File: src/rtl/fifo_pkt_reader.sv
// fifo_pkt_reader: read-side packet engine for the async FIFO (read clock domain).
// Pops words from the FIFO, strips the length header of each packet and streams
// the payload downstream (valid/ready, sop/eop) through a 2-entry output buffer.
// Optional feature: define FIFO_RD_STATS_EN to add the stall_count output.
module fifo_pkt_reader #(
    parameter int DATA_WIDTH = 32,
    parameter int LEN_WIDTH  = 9,
    parameter int CNT_WIDTH  = 16
) (
    input  logic                  r_clk,
    input  logic                  rrst,
    input  logic                  enable,
    input  logic                  fifo_empty,
    input  logic [DATA_WIDTH-1:0] fifo_rdata,
    output logic                  rd_req,
    output logic                  m_valid,
    input  logic                  m_ready,
    output logic [DATA_WIDTH-1:0] m_data,
    output logic                  m_sop,
    output logic                  m_eop,
    output logic                  busy,
    output logic [CNT_WIDTH-1:0]  pkt_count,
    output logic                  zero_len_err
`ifdef FIFO_RD_STATS_EN
    ,
    output logic [CNT_WIDTH-1:0]  stall_count
`endif
);

    typedef enum logic [1:0] {S_IDLE, S_HDR, S_PAYLOAD} state_t;

    state_t                r_state;
    state_t                w_next_state;
    logic                  r_inflight;      // a popped word appears on fifo_rdata this cycle
    logic [LEN_WIDTH-1:0]  r_len;
    logic [LEN_WIDTH-1:0]  r_rem_issue;
    logic [LEN_WIDTH-1:0]  r_rem_recv;

    logic [DATA_WIDTH-1:0] r_buf_data [2];
    logic [1:0]            r_buf_sop;
    logic [1:0]            r_buf_eop;
    logic                  r_rd_ptr;
    logic                  r_wr_ptr;
    logic [1:0]            r_occ;

    logic [LEN_WIDTH-1:0]  w_len;
    logic                  w_deq;
    logic                  w_hdr_ret;
    logic                  w_pl_ret;
    logic [1:0]            w_occ_after;
    logic                  w_credit;
    logic                  w_pop_ok;

    assign w_len       = fifo_rdata[LEN_WIDTH-1:0];
    assign w_deq       = m_valid & m_ready;
    assign w_hdr_ret   = (r_state == S_HDR) && r_inflight;
    assign w_pl_ret    = (r_state == S_PAYLOAD) && r_inflight;
    // The word leaving this cycle frees its slot, which is what sustains 1 word/cycle.
    assign w_occ_after = r_occ - {1'b0, w_deq};
    // A returning header never occupies the buffer, so only payload in flight takes credit.
    assign w_credit    = (w_occ_after + {1'b0, w_pl_ret}) < 2'd2;
    assign w_pop_ok    = !rrst && !fifo_empty && w_credit;

    assign m_valid = (r_occ != 2'd0);
    assign m_data  = r_buf_data[r_rd_ptr];
    assign m_sop   = r_buf_sop[r_rd_ptr];
    assign m_eop   = r_buf_eop[r_rd_ptr];
    assign busy    = (r_state != S_IDLE) || (r_occ != 2'd0);

    // State register.
    always_ff @(posedge r_clk) begin
        // NOTE: sequential state uses non-blocking assignments so every register samples pre-edge values.
        if (rrst) r_state <= S_IDLE;
        else      r_state <= w_next_state;
    end

    // Next-state: enable is only consulted at packet boundaries.
    always_comb begin
        // NOTE: default first so no path leaves the signal unassigned (no latch).
        w_next_state = r_state;
        case (r_state)
            S_IDLE:    if (enable) w_next_state = S_HDR;
            S_HDR: begin
                if (r_inflight) begin
                    if (w_len == '0) w_next_state = enable ? S_HDR : S_IDLE;
                    else             w_next_state = S_PAYLOAD;
                end
            end
            S_PAYLOAD: begin
                if (r_inflight && (r_rem_recv == LEN_WIDTH'(1)))
                    w_next_state = enable ? S_HDR : S_IDLE;
            end
            default:   w_next_state = S_IDLE;
        endcase
    end

    // Pop request: one header pop, then payload pops; the first payload pop is
    // issued in the same cycle the header returns to save a bubble.
    always_comb begin
        rd_req = 1'b0;
        case (r_state)
            S_HDR:     rd_req = w_pop_ok && (!r_inflight || (w_len != '0));
            S_PAYLOAD: rd_req = w_pop_ok && (r_rem_issue != '0);
            default:   rd_req = 1'b0;
        endcase
    end

    // Packet bookkeeping: in-flight flag, remaining counts, packet counter, error flag.
    always_ff @(posedge r_clk) begin
        if (rrst) begin
            r_inflight   <= 1'b0;
            r_len        <= '0;
            r_rem_issue  <= '0;
            r_rem_recv   <= '0;
            pkt_count    <= '0;
            zero_len_err <= 1'b0;
        end else begin
            r_inflight <= rd_req;
            if (w_hdr_ret) begin
                if (w_len == '0) begin
                    zero_len_err <= 1'b1;
                end else begin
                    r_len       <= w_len;
                    r_rem_recv  <= w_len;
                    r_rem_issue <= w_len - LEN_WIDTH'(rd_req);
                end
            end
            if (w_pl_ret)
                r_rem_recv <= r_rem_recv - LEN_WIDTH'(1);
            if ((r_state == S_PAYLOAD) && rd_req)
                r_rem_issue <= r_rem_issue - LEN_WIDTH'(1);
            if (w_deq && m_eop)
                pkt_count <= pkt_count + CNT_WIDTH'(1);
        end
    end

    // Two-entry output buffer, FIFO ordered; returning payload words always have a slot.
    always_ff @(posedge r_clk) begin
        if (rrst) begin
            // NOTE: buffer storage is reset because m_data reads it directly and must be 0 after reset.
            r_buf_data[0] <= '0;
            r_buf_data[1] <= '0;
            r_buf_sop     <= '0;
            r_buf_eop     <= '0;
            r_rd_ptr      <= 1'b0;
            r_wr_ptr      <= 1'b0;
            r_occ         <= 2'd0;
        end else begin
            if (w_pl_ret) begin
                r_buf_data[r_wr_ptr] <= fifo_rdata;
                r_buf_sop[r_wr_ptr]  <= (r_rem_recv == r_len);
                r_buf_eop[r_wr_ptr]  <= (r_rem_recv == LEN_WIDTH'(1));
                r_wr_ptr             <= ~r_wr_ptr;
            end
            if (w_deq)
                r_rd_ptr <= ~r_rd_ptr;
            r_occ <= r_occ + {1'b0, w_pl_ret} - {1'b0, w_deq};
        end
    end

`ifdef FIFO_RD_STATS_EN
    logic w_stall;
    assign w_stall = (m_valid && !m_ready) ||
                     ((r_state == S_PAYLOAD) && (r_rem_issue != '0) && w_credit && fifo_empty);

    // Stall counter: downstream backpressure or payload starved by an empty FIFO.
    always_ff @(posedge r_clk) begin
        if (rrst)         stall_count <= '0;
        else if (w_stall) stall_count <= stall_count + CNT_WIDTH'(1);
    end
`endif

endmodule

File: config.mk
export PLATFORM = ihp-sg13g2
export DESIGN_NAME = fifo_pkt_reader
export DESIGN_NICKNAME = d
export VERILOG_FILES = /design/src/rtl/fifo_pkt_reader.sv
export SDC_FILE = /design/constraint.sdc
export NUM_CORES = 1
export LEC_CHECK = 0
export ABC_AREA = 1
export ABC_CLOCK_PERIOD_IN_PS = 2200
export BUFFER_PORTS_ARGS = -buffer_cell sg13g2_buf_2
export CAP_MARGIN = 20
export CORE_MARGIN = 35
export CORE_UTILIZATION = 40
export DETAILED_ROUTE_END_ITERATION = 12
export GPL_TIMING_DRIVEN = 0
export HOLD_SLACK_MARGIN = 0.15
export SLEW_MARGIN = 20
export SYNTH_ARGS = -nofsm -noshare
export SYNTH_HDL_FRONTEND = slang
export SYNTH_SLANG_ARGS = --single-unit
File: constraint.sdc
create_clock -name r_clk -period 2.2 [get_ports r_clk]
set_clock_uncertainty 0.2 [all_clocks]
set_input_delay 0 -clock r_clk [delete_from_list [all_inputs] [get_ports r_clk]]
set_output_delay 0 -clock r_clk [all_outputs]
set_load 0.02 [all_outputs]
==> impl_metrics.json, run 1 <==
{
  "routabilityCongestion": 0.530,
  "critPathKind": "flop to flop",
  "p_int_mw": 5.33,
  "htreeDepth": 5,
  "cts_root_buf": "buf_8",
  "postLayoutCoreUtil": 0.660,
  "layout-drive-gt1-share": 0.143,
  "start_util": 0.416,
  "start_kind": "flop",
  "nNetsFinal": 1204,
  "cts_tree": "done",
  "synthCells": 694,
  "drtIter0Drc": 239,
  "wl_per_cell_um": 24.0,
  "first_global_vias": 6395,
  "drt_wl_total_um": 28200,
  "drv_fanout": 1,
  "seq_area_frac_synth": 0.541,
  "place_inst": 927,
  "power.share.switching": 0.168,
  "worst_slew_pin_slew_ns": 0.322,
  "ys_seq_elements": 120,
  "antenna_found_initial": 0,
  "slew_viol_final": 0,
  "core_area_um2": 26100,
  "grt_overflow": 0,
  "syn2layout_area_growth_pct": 58.7,
  "synthesis.area_um2": 10900,
  "period_share": 0.953,
  "route.detailed.drc": 0,
  "grt_max_degree": 17,
  "vias": 6050,
  "antenna_cells": 0,
  "port_buffers": 89,
  "dr_wl_metal3_um": 12400,
  "die_w_um": 235,
  "ys.flop_type": "dfrbpq_1",
  "end_kind": "flop",
  "grt_pass1_wl_um": 43700,
  "boundaryPins": 91,
  "setup_tns_ns": 0,
  "yosysTopAreaCellShare": 0.541,
  "p_seq_frac": 0.469,
  "rsz0062_at_grt": "false",
  "dr.pass1.iters": 4,
  "layout_min_cycle_time_ns": 2.10,
  "finalSetupViolCount": 0,
  "outcome": "finished with violations",
  "clk_latency_ns": 0.36,
  "crit_arrival_ns": 2.15,
  "switchingPower_mw": 1.07,
  "tapCellCount": 0,
  "hold_path.class": "flop to flop",
  "die-area_um2": 55100,
  "metal2_length_um": 15200,
  "power_frac_clock": 0.474,
  "maxSlewHeadroom": 0.872,
  "synth_cell_types": 29,
  "hold_violations": 0,
  "max_freq_ghz": 0.477,
  "syn_area_per_cell_um2": 15.7,
  "die_y_um": 235,
  "maxUsedRoutingLayer": "Metal5",
  "clockBufferDepth": 3,
  "p_comb_frac": 0.058,
  "dp_hpwl_um": 18600,
  "rows": 42,
  "cts_sinks": 120,
  "p_leak_nw": 704,
  "cts_buffers": 49,
  "track_usage": 0.0685,
  "yosysMostFrequentCell": "nand2_1",
  "cap_violations": 0,
  "crit_required_ns": 2.25,
  "final_cells": 1173,
  "routed_via_density": 5.16,
  "synth_area_leader_cell": "dfrbpq_1",
  "synth.cells.most_frequent": "147 x nand2_1, 120 x dfrbpq_1, 91 x o21ai_1",
  "path_max_fanout": 8,
  "finalPower_mw": 6.40,
  "peakVddDrop_mv": 9.65,
  "p_per_area_nw_per_um2": 371,
  "synth_area_leaders": "dfrbpq_1 54%, nand2_1 9.8%, o21ai_1 7.6%",
  "clk_pin_slew_worst_paths_ns": 0.02,
  "ant_nets": 0,
  "violations": "max-fanout violations",
  "metal4_length_um": 585,
  "ys_warn_count": 1
}
## metrics by stage
| stage | hold slack (ns) | cell area (um^2) | setup slack (ns) |
|---|---|---|---|
| 3_3_place_gp | -0.00403 | 12500 | 0.165 |
| 5_1_grt | 0.174 | 17200 | 0.00562 |
| 6_report | 0.143 | 17200 | 0.104 |
| 4_1_cts | 0.151 | 17100 | 0.0408 |
| 3_5_place_dp | -0.00250 | 12700 | -0.191 |
| 2_1_floorplan | -0.0901 | 11700 | 0.483 |
## critical path, stage by stage, from the launching register on
cell and delay (ns):
dfrbpq_1 0.18, dlygate4sd3_1 0.37, inv_1 0.05, nor2_1 0.09
nand2_1 0.06, buf_1 0.16, buf_1 0.14, buf_1 0.18
o21ai_1 0.16, dlygate4sd3_1 0.40
## worst paths after layout
kind                            cells past startpoint  slack, ns                  startpoint                               to
worst max register to register                      9       0.10       r_wr_ptr$_SDFFE_PP0P_  r_buf_data[1][24]$_SDFFCE_PN0P_
worst min-delay path                                2       0.14  pkt_count[12]$_SDFFE_PP0P_       pkt_count[12]$_SDFFE_PP0P_
worst min register to register                      2       0.14  pkt_count[12]$_SDFFE_PP0P_       pkt_count[12]$_SDFFE_PP0P_
worst max-delay path                                9       0.10       r_wr_ptr$_SDFFE_PP0P_  r_buf_data[1][24]$_SDFFCE_PN0P_
## layout by cell type, fill, tap and decap left out, types with 5 or more instances in the layout
master	count
dlygate4sd3_1	171
nand2_1	146
tiehi	120
dfrbpq_1	119
buf_2	95
o21ai_1	91
inv_1	78
buf_1	65
nor2_1	45
a21oi_1	38
buf_8	35
mux2_1	32
nor3_1	24
nand3_1	23
nor2b_1	16
buf_16	16
nand4_1	8
nand2_2	6
a22oi_1	6
buf_4	5
xor2_1	5
## kinds of logic (layout without fill, tap and decap cells)
kind of cell              after synthesis  after routing  synth area share
muxes                                  32             32            0.0534
DFF                                   120            120             0.541
buffers and inverters                 109            469            0.0640
and+or+nand+nor                       286            286             0.213
AOI/OAI and AO/OA                     137            137             0.116
xor gates and xnor gates                9              9            0.0120
other                                   1            120          0.000668
## timing repair
item,4_1_cts,5_1_grt
setup endpoints to repair,8,34
gates resized for setup,4,11
pin swaps,1,4
setup buffers,1,18
hold buffers,171,0
hold endpoints to repair,120,0
## flip-flops by register name, summed over array words and instances, names as in the netlist, named ones only
register and count:
r_wr_ptr 1, zero_len_err 1, r_buf_sop 2, r_rem_recv 9
pkt_count 16, r_occ 2, r_buf_data 64, r_inflight 1
r_buf_eop 2, r_rd_ptr 1, r_len 9, r_rem_issue 9
r_state 2
## final cells by class
| type | count | area, um^2 |
|---|---|---|
| Fill cell | 1273 | 8890 |
| Sequential cell | 120 | 5880 |
| Multi-Input combinational cell | 464 | 4290 |
| Timing Repair Buffer | 304 | 3960 |
| Clock buffer | 49 | 1500 |
| Tie cell | 120 | 871 |
| Inverter | 74 | 414 |
| Buffer | 34 | 287 |
| Clock inverter | 8 | 43.5 |
## power groups by stage
stage / registers, mW / clock network, mW / logic [mW]
2_1_floorplan: 3.02 / 0 / 0.167
3_3_place_gp: 3.02 / 0 / 0.243
3_5_place_dp: 3.02 / 0 / 0.253
4_1_cts: 3.00 / 3.05 / 0.344
5_1_grt: 3.00 / 3.18 / 0.405
6_report: 3.00 / 3.03 / 0.369
## routing by layer
| layer | vias to the layer above | global-route usage |
|---|---|---|
| Metal4 | 2 | 0 |
| Metal5 | - | 0 |
| Metal3 | 99 | 0.110 |
| Metal1 | 3216 | - |
| Metal2 | 2733 | 0.170 |
No activity file was read; power rests on OpenSTA's default activity.
==> run 2, diff against run 1 <==
- CTS_BUF_LIST: not set -> sg13g2_buf_2 sg13g2_buf_4 sg13g2_buf_8
- PLACE_DENSITY: not set -> 0.6
==> run 2 against run 1 <==
Against the previous run: the run still ends with max-fanout violations unresolved; highest routed layer is now Metal4; routed wire length fell by 2.5%; worst hold slack worse by 0.0058 ns; first-iteration DRC count fell by 13%; final area shrank 1.7%.
==> impl_metrics.json, run 2 (synthesis gave the netlist of run 1 again) <==
{
  "grt_max_degree": 17,
  "nNetsFinal": 1206,
  "grt_overflow": 0,
  "clockBufferDepth": 3,
  "critPathBufInv": 6,
  "die_y_um": 235,
  "rsz0062_at_grt": "false",
  "end_kind": "flop",
  "boundaryPins": 91,
  "start_util": 0.416,
  "clk_latency_ns": 0.30,
  "clk_pin_slew_worst_paths_ns": 0.02,
  "period_share": 0.945,
  "antenna_cells": 0,
  "cts_sinks": 120,
  "route.detailed.drc": 0,
  "cts_buffers": 49,
  "routabilityCongestion": 0.534,
  "slowest_stage": "dlygate4sd3_1",
  "place_inst": 927,
  "final_cells": 1175,
  "routed_via_density": 5.03,
  "top_register": "r_buf_data",
  "htreeDepth": 5,
  "worst_slew_pin_slew_ns": 0.312,
  "critPathTopFamily": "buffers and inverters",
  "start_kind": "primary input",
  "p_leak_nw": 700,
  "critPathKind": "primary input to flop",
  "setup_tns_ns": 0,
  "peakVddDrop_mv": 4.94,
  "first_global_vias": 6168,
  "reg_top3": "r_buf_data: 64 flops, pkt_count: 16 flops",
  "final_cell_mix": "176 x dlygate4sd3_1, 146 x nand2_1, 120 x tiehi",
  "outcome": "finished with violations",
  "crit_chain": "dlygate4sd3_1 -> buf_2 -> nor3_2 -> and2_1 -> buf_1 -> nand3_1 -> nand3_1 -> buf_1 -> inv_2 -> nor2_1 -> o21ai_1 -> a21oi_1 -> dlygate4sd3_1",
  "drv_fanout": 1,
  "die_w_um": 235,
  "core_area_um2": 26100,
  "antenna_found_initial": 0,
  "finalPower_mw": 5.77,
  "r2r_slack_ns": 0.15,
  "dp_hpwl_um": 18400,
  "hold_violations": 0,
  "syn2layout_area_growth_pct": 56.0,
  "cts_root_buf": "buf_8",
  "violations": "max-fanout violations",
  "multi_input_area_um2": 4290,
  "drt_wl_total_um": 27500,
  "track_usage": 0.0659,
  "cts_tree": "done",
  "cap_violations": 0,
  "crit_required_ns": 2.18,
  "dr.pass1.iters": 4,
  "tapCellCount": 0,
  "slew_viol_final": 0,
  "die-area_um2": 55100,
  "layout_min_cycle_time_ns": 2.08,
  "p_per_area_nw_per_um2": 340,
  "vias": 5914,
  "drtIter0Drc": 209,
  "grt_pass1_wl_um": 42000,
  "max_freq_ghz": 0.481,
  "crit_arrival_ns": 2.06,
  "layout-drive-gt1-share": 0.144,
  "max_stage_delay_ns": 0.39,
  "fill_cells": 1352,
  "hold_path.class": "flop to flop",
  "port_buffers": 89,
  "regArea_um2": 5880,
  "largest_register_ffs": 64,
  "rows": 42,
  "ant_nets": 0,
  "maxSlewHeadroom": 0.876,
  "path_max_fanout": 7,
  "finalSetupViolCount": 0,
  "final_common_cell": "dlygate4sd3_1",
  "wl_per_cell_um": 23.4
}
run 2: changes by cell type in the layout (fill, tap and decap cells not counted), sizes merged:
cell	change
buf	-3
dlygate4sd3	+5
run 2: worst paths after layout:
check                                             start  cells after the start                               to
worst min register to register  r_state[1]$_SDFFE_PP0P_                      2          r_state[1]$_SDFFE_PP0P_
worst min-delay path            r_state[1]$_SDFFE_PP0P_                      2          r_state[1]$_SDFFE_PP0P_
worst max-delay path                      fifo_rdata[0]                     13       r_rem_recv[1]$_SDFFE_PP0P_
worst max register to register  r_state[1]$_SDFFE_PP0P_                     12  r_buf_data[0][27]$_SDFFCE_PN0P_
run 2: cell type report:
class / instances / area share
Multi-Input combinational cell: 464 / 0.253
Tie cell: 120 / 0.0514
Buffer: 35 / 0.0174
Sequential cell: 120 / 0.347
Timing Repair Buffer: 305 / 0.236
Clock inverter: 8 / 0.00257
Clock buffer: 49 / 0.0682
Inverter: 74 / 0.0241
run 2: stage by stage:
| step | instance area (um^2) | setup WS, ns | hold slack (ns) | utilization |
|---|---|---|---|---|
| 6_report | 17000 | 0.122 | 0.137 | 0.649 |
| 5_1_grt | 17000 | 0.00695 | 0.164 | 0.649 |
| 4_1_cts | 16800 | 0.0232 | 0.150 | 0.643 |
| 3_5_place_dp | 12700 | -0.235 | -0.00432 | 0.487 |
| 3_3_place_gp | 12500 | 0.126 | -0.00424 | 0.480 |
| 2_1_floorplan | 11700 | 0.483 | -0.0901 | - |
run 2: worst register-to-register path: cells and delay by family (launching register included):
kind	cells	stage delay (ns)
flip-flops	1	0.21
buffers and inverters	7	1.12
AND/OR/NAND/NOR	4	0.27
AO/OA/AOI/OAI	1	0.13
run 2: routing by layer:
metal	vias up	track usage	wire [um]
Metal5	-	0	0
Metal4	0	0	340
Metal3	52	0.104	11900
Metal2	2642	0.166	15200
Metal1	3220	-	-
run 2: where the power goes:
part | internal, mW | total, mW | switching (mW)
combinational | 0.170 | 0.353 | 0.183
sequential | 2.99 | 3.00 | 0.0124
clock | 1.64 | 2.41 | 0.777
total | 4.79 | 5.77 | 0.973
run 2: what timing repair did:
item / CTS / global route
gates resized for setup: 3 / 13
hold endpoints to repair: 119 / 0
pin swaps: 1 / 2
gates cloned: 0 / 0
setup buffers: 1 / 14
endpoints found under the setup margin: 10 / 34
hold buffers: 176 / 0
